--- src/rtl/multi_debouncer_pkg.sv ---
// ============================================================================
// Module      : multi_debouncer_pkg
// Description : Shared FSM state encoding, default timing and sizing helpers
//               for the multi-channel switch debouncer.
// Revision    : 1.0 - initial release
// ============================================================================
`default_nettype none

package multi_debouncer_pkg;

    typedef enum logic [1:0] {
        IDLE       = 2'b00,
        PRESS_WAIT = 2'b01,
        PRESSED    = 2'b11,
        REL_WAIT   = 2'b10
    } db_state_t;

    // Defaults assume a 50 MHz clock: 30 ms debounce, 1 s long press
    localparam int C_DEF_N_CH        = 4;
    localparam int C_DEF_DB_CYCLES   = 1_500_000;
    localparam int C_DEF_SYNC_STAGES = 2;
    localparam int C_DEF_LONG_CYCLES = 50_000_000;
    localparam int C_MAX_N_CH        = 32;

    // Counter width able to hold 0..n-1, never narrower than one bit
    function automatic int cnt_width(input int n);
        return (n <= 2) ? 1 : $clog2(n);
    endfunction

endpackage

`default_nettype wire

--- src/rtl/multi_debouncer_channel.sv ---
// ============================================================================
// Module      : debounce_channel
// Description : One switch channel: synchroniser, debounce FSM, edge pulses.
//               Optional hold counter for long-press detection (LONG_PRESS_EN).
// Revision    : 1.0 - initial release
// ============================================================================
`default_nettype none

module debounce_channel
    import multi_debouncer_pkg::*;
#(
    parameter int DB_CYCLES   = C_DEF_DB_CYCLES,
    parameter int SYNC_STAGES = C_DEF_SYNC_STAGES
`ifdef LONG_PRESS_EN
    ,
    parameter int LONG_CYCLES = C_DEF_LONG_CYCLES
`endif
) (
    input  logic clk,
    input  logic rst,
    input  logic sw,
    output logic level,
    output logic press,
    output logic rel_pulse
`ifdef LONG_PRESS_EN
    ,
    output logic long_press
`endif
);

    localparam int             CW         = cnt_width(DB_CYCLES);
    localparam logic [CW-1:0]  C_CNT_LAST = CW'(DB_CYCLES - 1);

    logic [SYNC_STAGES-1:0] r_sync;
    logic                   w_s;
    db_state_t              r_state;
    db_state_t              w_state_next;
    logic [CW-1:0]          r_cnt;
    logic [CW-1:0]          w_cnt_next;
    logic                   r_level;
    logic                   r_press;
    logic                   r_rel;
    logic                   w_level_next;
    logic                   w_press_next;
    logic                   w_rel_next;

    assign w_s = r_sync[SYNC_STAGES-1];

    // State register: synchroniser, FSM, counter and registered outputs
    always_ff @(posedge clk or posedge rst) begin
        if (rst) begin
            r_sync  <= '0;
            r_state <= IDLE;
            r_cnt   <= '0;
            r_level <= 1'b0;
            r_press <= 1'b0;
            r_rel   <= 1'b0;
        end else begin
            r_sync  <= {r_sync[SYNC_STAGES-2:0], sw};
            r_state <= w_state_next;
            r_cnt   <= w_cnt_next;
            r_level <= w_level_next;
            r_press <= w_press_next;
            r_rel   <= w_rel_next;
        end
    end

    // Next state: the counter only runs in the two wait states and every
    // exit at C_CNT_LAST leaves counting, so it can never wrap.
    always_comb begin
        w_state_next = r_state;
        w_cnt_next   = r_cnt;
        case (r_state)
            IDLE: begin
                if (w_s) begin
                    w_state_next = PRESS_WAIT;
                    w_cnt_next   = '0;
                end
            end
            PRESS_WAIT: begin
                if (!w_s) begin
                    w_state_next = IDLE;
                    w_cnt_next   = '0;
                end else if (r_cnt == C_CNT_LAST) begin
                    w_state_next = PRESSED;
                    w_cnt_next   = '0;
                end else begin
                    w_cnt_next   = r_cnt + 1'b1;
                end
            end
            PRESSED: begin
                if (!w_s) begin
                    w_state_next = REL_WAIT;
                    w_cnt_next   = '0;
                end
            end
            REL_WAIT: begin
                if (w_s) begin
                    w_state_next = PRESSED;
                    w_cnt_next   = '0;
                end else if (r_cnt == C_CNT_LAST) begin
                    w_state_next = IDLE;
                    w_cnt_next   = '0;
                end else begin
                    w_cnt_next   = r_cnt + 1'b1;
                end
            end
            default: begin
                w_state_next = IDLE;
                w_cnt_next   = '0;
            end
        endcase
    end

    // Outputs are decoded from the upcoming state so the registers line up
    // with the FSM transition edge.
    always_comb begin
        w_level_next = (w_state_next == PRESSED) || (w_state_next == REL_WAIT);
        w_press_next = (r_state == PRESS_WAIT) && (w_state_next == PRESSED);
        w_rel_next   = (r_state == REL_WAIT)   && (w_state_next == IDLE);
    end

    assign level     = r_level;
    assign press     = r_press;
    assign rel_pulse = r_rel;

`ifdef LONG_PRESS_EN
    localparam int            HW          = cnt_width(LONG_CYCLES + 1);
    localparam logic [HW-1:0] C_HOLD_MAX  = HW'(LONG_CYCLES);
    localparam logic [HW-1:0] C_HOLD_FIRE = HW'(LONG_CYCLES - 1);

    logic [HW-1:0] r_hold;
    logic          r_long;
    logic          w_holding;

    assign w_holding = (r_state == PRESSED) || (r_state == REL_WAIT);

    // Cleared only on a real press, not on a rejected release glitch, so a
    // bouncy hold still yields a single long-press pulse.
    always_ff @(posedge clk or posedge rst) begin
        if (rst) begin
            r_hold <= '0;
            r_long <= 1'b0;
        end else begin
            r_long <= w_holding && (r_hold == C_HOLD_FIRE);
            if (w_press_next) begin
                r_hold <= '0;
            end else if (w_holding && (r_hold != C_HOLD_MAX)) begin
                r_hold <= r_hold + 1'b1;
            end
        end
    end

    assign long_press = r_long;
`endif

endmodule

`default_nettype wire

--- src/rtl/multi_debouncer.sv ---
// ============================================================================
// Module      : multi_debouncer
// Description : N_CH independent switch debouncers with press/release pulses.
//               Define LONG_PRESS_EN to add the long_press output.
// Revision    : 1.0 - initial release
// ============================================================================
`default_nettype none

module multi_debouncer
    import multi_debouncer_pkg::*;
#(
    parameter int N_CH        = C_DEF_N_CH,
    parameter int DB_CYCLES   = C_DEF_DB_CYCLES,
    parameter int SYNC_STAGES = C_DEF_SYNC_STAGES,
    parameter int LONG_CYCLES = C_DEF_LONG_CYCLES
) (
    input  logic            clk,
    input  logic            rst,
    input  logic [N_CH-1:0] sw,
    output logic [N_CH-1:0] level,
    output logic [N_CH-1:0] press,
    output logic [N_CH-1:0] rel_pulse
`ifdef LONG_PRESS_EN
    ,
    output logic [N_CH-1:0] long_press
`endif
);

    if ((N_CH < 1) || (N_CH > C_MAX_N_CH)) begin : g_bad_n_ch
        $error("multi_debouncer: N_CH=%0d outside 1..%0d", N_CH, C_MAX_N_CH);
    end
    if (DB_CYCLES < 2) begin : g_bad_db_cycles
        $error("multi_debouncer: DB_CYCLES=%0d must be at least 2", DB_CYCLES);
    end
    if (SYNC_STAGES < 2) begin : g_bad_sync_stages
        $error("multi_debouncer: SYNC_STAGES=%0d must be at least 2", SYNC_STAGES);
    end
    if (LONG_CYCLES < 2) begin : g_bad_long_cycles
        $error("multi_debouncer: LONG_CYCLES=%0d must be at least 2", LONG_CYCLES);
    end

    for (genvar i = 0; i < N_CH; i++) begin : g_ch
        debounce_channel #(
            .DB_CYCLES   (DB_CYCLES),
            .SYNC_STAGES (SYNC_STAGES)
`ifdef LONG_PRESS_EN
            ,
            .LONG_CYCLES (LONG_CYCLES)
`endif
        ) u_channel (
            .clk        (clk),
            .rst        (rst),
            .sw         (sw[i]),
            .level      (level[i]),
            .press      (press[i]),
            .rel_pulse  (rel_pulse[i])
`ifdef LONG_PRESS_EN
            ,
            .long_press (long_press[i])
`endif
        );
    end

endmodule

`default_nettype wire

--- config.mk ---
export PLATFORM = ihp-sg13g2
export DESIGN_NAME = multi_debouncer
export DESIGN_NICKNAME = d
export VERILOG_FILES = /design/src/rtl/multi_debouncer_pkg.sv /design/src/rtl/multi_debouncer_channel.sv /design/src/rtl/multi_debouncer.sv
export SDC_FILE = /design/constraint.sdc
export NUM_CORES = 1
export LEC_CHECK = 0
export BUFFER_PORTS_ARGS = -buffer_cell sg13g2_buf_2
export CORE_ASPECT_RATIO = 0.7
export CORE_UTILIZATION = 65
export DETAILED_ROUTE_END_ITERATION = 6
export HOLD_SLACK_MARGIN = 0.06
export PLACE_DENSITY = 0.94
export SETUP_SLACK_MARGIN = 0.1
export SLEW_MARGIN = 20
export SYNTH_ARGS = -nofsm -noshare
export SYNTH_HDL_FRONTEND = slang
export SYNTH_SLANG_ARGS = --single-unit
--- constraint.sdc ---
create_clock -name clk -period 3.5 [get_ports clk]
set_input_delay 0.175 -clock clk [delete_from_list [all_inputs] [get_ports clk]]
set_output_delay 0.175 -clock clk [all_outputs]
set_load 0.005 [all_outputs]
==> results_dict.tcl, run 1 <==
set metrics [dict create \
    clock-skew-final_ns 0.0113 \
    failing_checks "fanout limit" \
    clock_latency_ns 0.30 \
    synth.cell_area_sq_um 10800 \
    buffer_depth_of_the_longest_clock_path 2 \
    gp_congestion 0.460 \
    power.static_leakage_uw 0.368 \
    first_pass_iters 4 \
    final-seq-area_sq_um 5290 \
    worst_setup_hold_path_clk_slew_ns 0.03 \
    max_fanout_violation_count 1 \
    dr_wl_metal4_um 951 \
    synth-compound-area-share 0.136 \
    yosysWarnings 1 \
    max_slew_margin 0.802 \
    timing.hold.worst.class "primary input to async pin" \
    postRouteAntennaNets 0 \
    global_route_wire_length_before_repair_um 30300 \
    ctsRootBufferMaster "sg13g2_buf_8" \
    nNetsFinal 710 \
    tritoncts "done" \
    cp.required_ns 3.68 \
    path_common_cell "sg13g2_o21ai_1" \
    yosys.area_share.xor_xnor 0.0295 \
    outcome "finished with violations" \
    cts_setup_buffers 0 \
    synth_cell_types 32 \
    die_area_sq_um 27100 \
    max_slew_violation_total_from_the_final_report 0 \
    critPathArrivalTime_ns 1.94 \
    crit-reg2reg-launch "g_ch[2].u_channel.r_sync[1]" \
    synth.yosys.seq_area_share 0.488 \
    totalNegativeSetupSlack_ns 0 \
    final.hold.worst_slack_ns 0.165 \
    timing.critical_path.fanout_max 8 \
    num_ports 18 \
    synth_top_cells_by_area "sg13g2_dfrbpq_1 49%, sg13g2_o21ai_1 6.5%, sg13g2_nand2_1 4.8%, sg13g2_nand4_1 3.8%, sg13g2_buf_1 3.2%" \
    antennaDiodeCount 0 \
    path_cells "or2_1, o21ai_1, o21ai_1, buf_1, nor4_1, a21o_1" \
    drt-total-wl_um 18200 \
    wire_per_inst_um 25.8 \
    initial_utilization 0.665 \
    dp_hpwl_um 13300 \
    n_tap_cell 0 \
    place.port_buffers 17 \
    synth-simple-area-share 0.268 \
    drcViolationCount 0 \
    reg2reg_setup_slack_ns 1.74 \
    syn2layout_area_growth_pct 6.41 \
    cts_inserted_buffers 17 \
    max_freq_mhz 567 \
    synth.ff_latch_count 108 \
    unrepaired_setup_endpoints_after_global_routing "false" \
    detail_route.iter0.violations 428 \
    postSynthAreaPerCell_sq_um 15.7 \
    number_of_global_route_vias_before_repair 4899 \
    floorplan.die.width_um 189 \
    post-route-min-period_ns 1.76 \
    synth_comb_area_leader "simple AND/OR/NAND/NOR gates" \
    finish.instance_area_sq_um 11500 \
    slowest_stage_cell_cp "sg13g2_o21ai_1" \
    yosys.area.top_type "sg13g2_dfrbpq_1" \
    total_of_endpoints_with_negative_setup_slack_in_the_final_report 0 \
    dpl-instance-area_sq_um 10700 \
    report.final.hold_viol_count 0 \
    routed-wl-metal3_um 7400 \
    antenna_found_initial 0 \
    p_per_area_nw_per_um2 251 \
    wl_metal2_um 9830 \
    grt.total_usage 0.0936 \
    stdcell_count 706 \
    synth_mux_area_frac 0.00837 \
    detail_route.vias_per_cell 7.16 \
    place.detailed.instances 681 \
    coreArea_sq_um 16300 \
    detailroute.via_count 5057 \
    synth_largest_type_area_fraction 0.488 \
    synth.net_count 698 \
    slowest_delay_ns 0.36 \
    vdd.ir_drop.worst_uv 4190 \
    cts-htree-levels 4 \
    drive_gt1_frac 0.0623 \
    ff2ff_path_depth 6 \
    std_cell_rows 28 \
    cap_violations 0 \
    netlist_instances 692 \
    global_route.overflow_total 0 \
    cp-end-kind "flip-flop" \
    worstReg2RegEnd "g_ch[2].u_channel.r_cnt[14]" \
    die-height_um 143 \
    multi_input_area_sq_um 4790 \
    startpoint_type "flip-flop" \
    cts_num_sinks 108 \
    min_period_over_period 0.503 \
    criticalPathCategory "flip-flop to flip-flop" \
    grt_start_max_net_pins 17 \
    filler_cell_count 738 \
    worst_slew_pin_slew_ns 0.496 \
]
-- cell usage after synthesis (all sizes together) --
master  number
dfrbpq     108
o21ai       78
nand2       71
buf         66
nor2        45
a21oi       38
nand4       38
inv         35
nand3       33
nor4        24
nor3        22
a21o        18
a22oi       16
nand2b      13
xor2        13
and2        12
and3        10
xnor2        9
and4         7
or2          7
or3          7
nand3b       6
or4          6
mux2         5
nor2b        4
a221oi       1
-- how the worst max path moves through the flow --
stage,startpoint,to,slack (ns),cells after the start
after floorplan,rst,g_ch[0].u_channel.level,1.26,1
after global placement,g_ch[2].u_channel.r_sync[1],g_ch[2].u_channel.r_cnt[15],1.99,6
after detailed placement,g_ch[2].u_channel.r_sync[1],g_ch[2].u_channel.r_cnt[14],1.82,6
after CTS,g_ch[2].u_channel.r_sync[1],g_ch[2].u_channel.r_cnt[14],1.80,6
after global routing,g_ch[2].u_channel.r_sync[1],g_ch[2].u_channel.r_cnt[14],1.60,6
final,g_ch[2].u_channel.r_sync[1],g_ch[2].u_channel.r_cnt[14],1.74,6
-- flip-flops by register name, indices dropped and copies added, names as in the netlist --
name / cells
g_ch.u_channel.r_state: 4
g_ch.u_channel.level: 4
g_ch.u_channel.rel_pulse: 4
g_ch.u_channel.r_sync: 8
g_ch.u_channel.press: 4
g_ch.u_channel.r_cnt: 84
-- cells in the final DEF (no fill, tap or decap), drive strengths merged --
master / Yosys / final
a21o: 18 / 18
a21oi: 38 / 38
a221oi: 1 / 1
a22oi: 16 / 16
and2: 12 / 12
and3: 10 / 10
and4: 7 / 7
buf: 66 / 72
dfrbpq: 108 / 108
dlygate4sd3: 0 / 4
inv: 35 / 39
mux2: 5 / 5
nand2: 71 / 71
nand2b: 13 / 13
nand3: 33 / 33
nand3b: 6 / 6
nand4: 38 / 38
nor2: 45 / 45
nor2b: 4 / 4
nor3: 22 / 22
nor4: 24 / 24
o21ai: 78 / 78
or2: 7 / 7
or3: 7 / 7
or4: 6 / 6
xnor2: 9 / 9
xor2: 13 / 13
-- critical path: cells and delay by family (launching register included) --
kind / cells / cell delay [ns]
buffers and inverters: 1 / 0.23
DFF: 1 / 0.22
and+or+nand+nor: 2 / 0.37
AOI/OAI and AO/OA: 3 / 0.82
-- area by class of cell --
class,instances,area share
clock buffers,17,0.0650
multi-input cells,483,0.415
inverters,35,0.0165
repair buffers,59,0.0429
flip-flops and latches,108,0.459
clock inverters,4,0.00189
-- cell families after synthesis --
logic type                Yosys count
AOI/OAI and AO/OA                 151
xor gates and xnor gates           22
buffers and inverters             101
DFF                               108
muxes                               5
and+or+nand+nor                   305
-- per-layer routing --
| metal | up-vias | part of all wire | GRT usage |
|---|---|---|---|
| Metal1 | 2524 | - | - |
| Metal5 | - | 0.0020 | 0 |
| Metal3 | 191 | 0.41 | 0.131 |
| Metal2 | 2335 | 0.54 | 0.260 |
| Metal4 | 7 | 0.052 | 0.000860 |
-- metrics by stage --
stage          setup slack, ns   util  total power (uW)
2_1_floorplan             1.26      -              1860
6_report                  1.74  0.707              2890
3_3_place_gp              1.99  0.656              1860
4_1_cts                   1.80  0.707              2900
5_1_grt                   1.60  0.707              2970
3_5_place_dp              1.82  0.656              1870
-- what timing repair did --
item,CTS,global route
hold buffers,4,0
endpoints found under the hold margin,4,0
gates resized for setup,0,0
setup endpoints to repair,0,0
-- power breakdown --
part / internal, uW / switching [uW]
Clock: 687 / 346
Combinational: 33.5 / 70.3
Sequential: 1720 / 37.9
Total: 2440 / 454
Note: power is estimated with default switching activity, not from simulation.
==> inputs of run 2 (changes only) <==
- CORE_UTILIZATION: 65 -> 62
- PLACE_DENSITY: 0.94 -> 0.91
- clock period: 3.5 -> 1.7 ns (I/O delays scaled with it)
==> run 2 against run 1 <==
The run still ends with fanout limit unresolved. Die area increased by 3.8%. Via count increased by 2.6%. Cell area rose by 1.3%. Non-clock buffer count up 16. Sequential power increased by 110%. Flip-flop and latch count is the same. Count of clock-buffer cells in the layout unchanged. Register-to-register slack got worse by 1.6 ns. First-iteration DRC count up 38%. Global-route usage is 0.45 points lower. Sequential share of layout area decreased by 0.59 points. Critical endpoint is now g_ch[2].u_channel.r_cnt[6]. Largest cell class unchanged.
==> results_dict.tcl, run 2 (synthesized netlist as in run 1, its figures left out) <==
set metrics [dict create \
    cts_inserted_buffers 17 \
    max_slew_violation_total_from_the_final_report 0 \
    postRouteAntennaNets 0 \
    nNetsFinal 726 \
    top_register "g_ch.u_channel.r_cnt" \
    stdcell_count 722 \
    slowest_delay_ns 0.26 \
    cap_violations 0 \
    max_freq_mhz 655 \
    dp_hpwl_um 13300 \
    detail_route.iter0.violations 589 \
    post-route-min-period_ns 1.53 \
    antenna_found_initial 0 \
    path_cells "and4_1, nand4_1, o21ai_1, buf_1, buf_1, o21ai_1, a21o_1" \
    timing.hold.worst.class "flip-flop to flip-flop" \
    cp.required_ns 1.88 \
    wire_per_inst_um 25.5 \
    min_period_over_period 0.898 \
    dr_wl_metal4_um 1290 \
    ff2ff_path_depth 7 \
    die_area_sq_um 28100 \
    tritoncts "done" \
    place.port_buffers 17 \
    unrepaired_setup_endpoints_after_global_routing "true" \
    wl_metal2_um 9490 \
    detailroute.via_count 5187 \
    criticalPathCategory "flip-flop to flip-flop" \
    failing_checks "fanout limit" \
    slowest_stage_cell_cp "sg13g2_and4_1" \
    global_route.usage.metal2 0.232 \
    coreArea_sq_um 16700 \
    n_tap_cell 0 \
    first_pass_iters 5 \
    p_per_area_nw_per_um2 511 \
    drcViolationCount 0 \
    cts-htree-levels 4 \
    largest_reg_flops 84 \
    drt-total-wl_um 18400 \
    vdd.ir_drop.worst_uv 8740 \
    place.detailed.instances 692 \
    totalNegativeSetupSlack_ns 0 \
    die-height_um 146 \
    mostFrequentLayoutCell "sg13g2_dfrbpq_1" \
    worstReg2RegEnd "g_ch[2].u_channel.r_cnt[6]" \
    layout.core_utilization 0.701 \
    layout.cells.most_common_list "108 x sg13g2_dfrbpq_1, 78 x sg13g2_o21ai_1, 71 x sg13g2_nand2_1" \
    worst_slew_pin_slew_ns 0.461 \
    total_of_endpoints_with_negative_setup_slack_in_the_final_report 0 \
    ctsRootBufferMaster "sg13g2_buf_8" \
    grt_most_used_layer "Metal2" \
    max_fanout_violation_count 1 \
    clock_latency_ns 0.30 \
    buffer_depth_of_the_longest_clock_path 2 \
    grt.total_usage 0.0891 \
    gp_congestion 0.479 \
    initial_utilization 0.650 \
    crit_path_start "g_ch[2].u_channel.r_cnt[13]" \
    worst_setup_hold_path_clk_slew_ns 0.03 \
    detail_route.vias_per_cell 7.18 \
    critPathCapture "g_ch[2].u_channel.r_cnt[6]" \
    floorplan.die.width_um 193 \
    cts_num_sinks 108 \
    reg2reg_setup_slack_ns 0.17 \
    startpoint_type "flip-flop" \
    report.final.hold_viol_count 0 \
    cp-end-kind "flip-flop" \
    timing.critical_path.fanout_max 8 \
    max_slew_margin 0.816 \
    drive_gt1_frac 0.0665 \
    clock-skew-final_ns 0.00749 \
    syn2layout_area_growth_pct 7.80 \
    routed-wl-metal3_um 7620 \
    use_metal3 0.130 \
    critPathArrivalTime_ns 1.70 \
    grt_start_max_net_pins 17 \
    num_ports 18 \
    std_cell_rows 28 \
    number_of_global_route_vias_before_repair 4813 \
    outcome "finished with violations" \
    antennaDiodeCount 0 \
    grt.metal4_usage 0.00468 \
    global_route.overflow_total 0 \
    global_route_wire_length_before_repair_um 30000 \
    layout_top_registers "g_ch.u_channel.r_cnt: 84 flops, g_ch.u_channel.r_sync: 8 flops" \
    power.static_leakage_uw 0.387 \
    crit-reg2reg-launch "g_ch[2].u_channel.r_cnt[13]" \
]
[run 2: final cells by class]
class / instances / area (sq um)
flip-flops and latches: 108 / 5290
fillers: 722 / 4980
multi-input cells: 483 / 4800
clock buffers: 17 / 749
repair buffers: 75 / 628
inverters: 35 / 192
clock inverters: 4 / 21.8
[run 2: worst min-delay path by stage]
stage,startpoint,endpoint,slack [ns],cells after the start
final,g_ch[3].u_channel.r_sync[0],g_ch[3].u_channel.r_sync[1],0.19,0
after global routing,g_ch[3].u_channel.r_sync[0],g_ch[3].u_channel.r_sync[1],0.19,0
after CTS,g_ch[3].u_channel.r_sync[0],g_ch[3].u_channel.r_sync[1],0.18,0
after detailed placement,sw[3],g_ch[3].u_channel.r_sync[0],0.18,1
after global placement,sw[3],g_ch[3].u_channel.r_sync[0],0.18,1
after floorplan,sw[0],g_ch[0].u_channel.r_sync[0],0.12,0
[run 2: timing repair]
item	in CTS	in global routing
endpoints found under the hold margin	5	0
hold buffers	5	0
setup endpoints to repair	0	10
gates resized for setup	0	2
setup buffers	0	4
[run 2: critical path: cells and delay by family (launching register included)]
kind | cells | cell delay (ns)
compound gates | 3 | 0.45
simple gates | 2 | 0.46
flops | 1 | 0.25
buf+inv | 2 | 0.25
[run 2: metal layers]
| layer | up-vias | share of wire |
|---|---|---|
| Metal2 | 2375 | 0.52 |
| Metal4 | 4 | 0.070 |
| Metal5 | - | 0.00081 |
| Metal3 | 245 | 0.41 |
| Metal1 | 2563 | - |
[run 2: power breakdown]
| group | internal [uW] | total (uW) | switching (uW) |
|---|---|---|---|
| combinational | 73.9 | 220 | 146 |
| sequential | 3540 | 3620 | 79.9 |
| clock | 1420 | 2130 | 715 |
| total | 5030 | 5970 | 941 |
[run 2: metrics by stage]
| step | worst slack [ns] | power (uW) | hold WS [ns] | cell area [sq um] |
|---|---|---|---|---|
| finish | 0.173 | 5970 | 0.191 | 11700 |
| global route | 0.0786 | 6120 | 0.189 | 11700 |
| CTS | 0.198 | 5980 | 0.180 | 11600 |
| detailed placement | 0.204 | 3850 | 0.176 | 10800 |
| global placement | 0.323 | 3830 | 0.176 | 10800 |
| floorplan | 0.461 | 3820 | 0.117 | 10800 |
==> inputs of run 3 (changes only) <==
- BUFFER_PORTS_ARGS: -buffer_cell sg13g2_buf_2 -> -buffer_cell sg13g2_buf_1
==> run 3 against run 2 <==
The run still ends with fanout limit unresolved. Flip-flop and latch count unchanged. Combinational power decreased by 3%. Sequential share of layout area increased by 0.39 points. Global-route usage decreased by 0.40 points. Critical path depth decreased by 2. Wire length decreased by 5.6%. Largest cell class unchanged. Largest power group unchanged.
==> results_dict.tcl, run 3 (synthesized netlist as in run 1, its figures left out) <==
set metrics [dict create \
    antenna_found_initial 0 \
    ctsRootBufferMaster "sg13g2_buf_8" \
    drt-total-wl_um 17400 \
    total_of_endpoints_with_negative_setup_slack_in_the_final_report 0 \
    tritoncts "done" \
    die_area_sq_um 28100 \
    max_slew_violation_total_from_the_final_report 0 \
    largest_reg_flops 84 \
    initial_utilization 0.650 \
    dpl-instance-area_sq_um 10700 \
    path_cells "nand3_1, or4_1, nor4_1, a21oi_1, o21ai_1" \
    mostFrequentLayoutCell "sg13g2_dfrbpq_1" \
    filler_cell_count 748 \
    number_of_global_route_vias_before_repair 4798 \
    global_route.overflow_total 0 \
    postRouteAntennaNets 0 \
    max_slew_margin 0.805 \
    outcome "finished with violations" \
    post-route-min-period_ns 1.48 \
    layout.cells.most_common_list "108 x sg13g2_dfrbpq_1, 78 x sg13g2_o21ai_1, 71 x sg13g2_nand2_1" \
    criticalPathCategory "flip-flop to flip-flop" \
    startpoint_type "flip-flop" \
    cp.required_ns 1.86 \
    cts-htree-levels 4 \
    buffer_depth_of_the_longest_clock_path 2 \
    slowest_stage_cell_cp "sg13g2_nor4_1" \
    max_freq_mhz 675 \
    routed-wl-metal3_um 7470 \
    drive_gt1_frac 0.0449 \
    coreArea_sq_um 16700 \
    buf_inv_on_cp 0 \
    min_period_over_period 0.871 \
    layout.core_utilization 0.695 \
    detail_route.iter0.violations 372 \
    drcViolationCount 0 \
    finish.instance_area_sq_um 11600 \
    cp-end-kind "flip-flop" \
    worst_setup_hold_path_clk_slew_ns 0.03 \
    vdd.ir_drop.worst_uv 8140 \
    wl_metal2_um 9230 \
    unrepaired_setup_endpoints_after_global_routing "false" \
    power.total_uw 5950 \
    dp_hpwl_um 12800 \
    dr_wl_metal4_um 633 \
    floorplan.die.width_um 193 \
    n_tap_cell 0 \
    nNetsFinal 717 \
    global_route_wire_length_before_repair_um 29000 \
    timing.hold.worst.class "flip-flop to flip-flop" \
    place.port_buffers 17 \
    gp_congestion 0.449 \
    stdcell_count 713 \
    wire_per_inst_um 24.4 \
    cts_inserted_buffers 17 \
    grt_start_max_net_pins 17 \
    grt.total_usage 0.0851 \
    cts_setup_buffers 0 \
    std_cell_rows 28 \
    slowest_delay_ns 0.37 \
    cts_num_sinks 108 \
    timing.critical_path.fanout_max 6 \
    max_fanout_violation_count 1 \
    cap_violations 0 \
    num_ports 18 \
    top_signal_layer_used "Metal5" \
    antennaDiodeCount 0 \
    report.final.hold_viol_count 0 \
    critPathArrivalTime_ns 1.64 \
    detailroute.via_count 4969 \
    failing_checks "fanout limit" \
    p_per_area_nw_per_um2 513 \
    power.static_leakage_uw 0.387 \
    critical-path-top-delay-family "simple AND/OR/NAND/NOR gates" \
    clock-skew-final_ns 0.00605 \
    syn2layout_area_growth_pct 6.88 \
    first_pass_iters 4 \
    place.detailed.instances 687 \
    die-height_um 146 \
    layout_top_registers "g_ch.u_channel.r_cnt: 84 flops, g_ch.u_channel.r_sync: 8 flops" \
    clock_latency_ns 0.30 \
    worst_slew_pin_slew_ns 0.488 \
    totalNegativeSetupSlack_ns 0 \
    top_register "g_ch.u_channel.r_cnt" \
    detail_route.vias_per_cell 6.97 \
]
-- run 3: changes by cell type in the layout (fill, tap and decap cells not counted), sizes merged --
cell	change
buf	-9
-- run 3: worst register-to-register path, stage delays in order, from the launching register on --
cell             delay (ns)
sg13g2_dfrbpq_1        0.21
sg13g2_nand3_1         0.25
sg13g2_or4_1           0.24
sg13g2_nor4_1          0.37
sg13g2_a21oi_1         0.17
sg13g2_o21ai_1         0.11
-- run 3: repair_timing --
| action | 4_1_cts | 5_1_grt |
|---|---|---|
| gates resized for setup | 0 | 2 |
| setup endpoints to repair | 0 | 7 |
| endpoints found under the hold margin | 8 | 0 |
| hold buffers | 5 | 0 |
-- run 3: path summary, 6_finish.rpt --
| kind | start | end | slack [ns] | depth (start not counted) |
|---|---|---|---|---|
| min in group asynchronous | rst | g_ch[2].u_channel.rel_pulse | 0.43 | 3 |
| max in group asynchronous | rst | g_ch[2].u_channel.r_cnt[8] | 0.71 | 5 |
| max reg2reg | g_ch[1].u_channel.r_cnt[2] | g_ch[1].u_channel.level | 0.22 | 5 |
| min reg2reg | g_ch[1].u_channel.r_sync[0] | g_ch[1].u_channel.r_sync[1] | 0.19 | 0 |
| min | g_ch[1].u_channel.r_sync[0] | g_ch[1].u_channel.r_sync[1] | 0.19 | 0 |
| max | g_ch[1].u_channel.r_cnt[2] | g_ch[1].u_channel.level | 0.22 | 5 |
-- run 3: final cells by class --
cell class | instances | area, sq um | area share
sequential | 108 | 5290 | 0.457
multi-input combinational | 483 | 4800 | 0.414
clock buffer | 17 | 749 | 0.0647
timing repair buffer | 66 | 533 | 0.0460
inverter | 35 | 192 | 0.0166
clock inverter | 4 | 21.8 | 0.00188
-- run 3: power by group --
group | total (uW) | switching (uW) | internal, uW
Clock | 2120 | 702 | 1410
Combinational | 213 | 141 | 71.3
Sequential | 3620 | 80.8 | 3540
Total | 5950 | 924 | 5020
-- run 3: stage by stage --
| stage | hold WS (ns) | setup slack (ns) |
|---|---|---|
| finish | 0.192 | 0.219 |
| global route | 0.194 | 0.106 |
| CTS | 0.190 | 0.211 |
| detailed placement | 0.170 | 0.224 |
| global placement | 0.169 | 0.293 |
| floorplan | 0.117 | 0.461 |
-- run 3: layer usage --
metal   track usage  vias up
Metal2        0.215     2290
Metal1            -     2538
Metal3        0.133      139
Metal5            0        -
Metal4            0        2
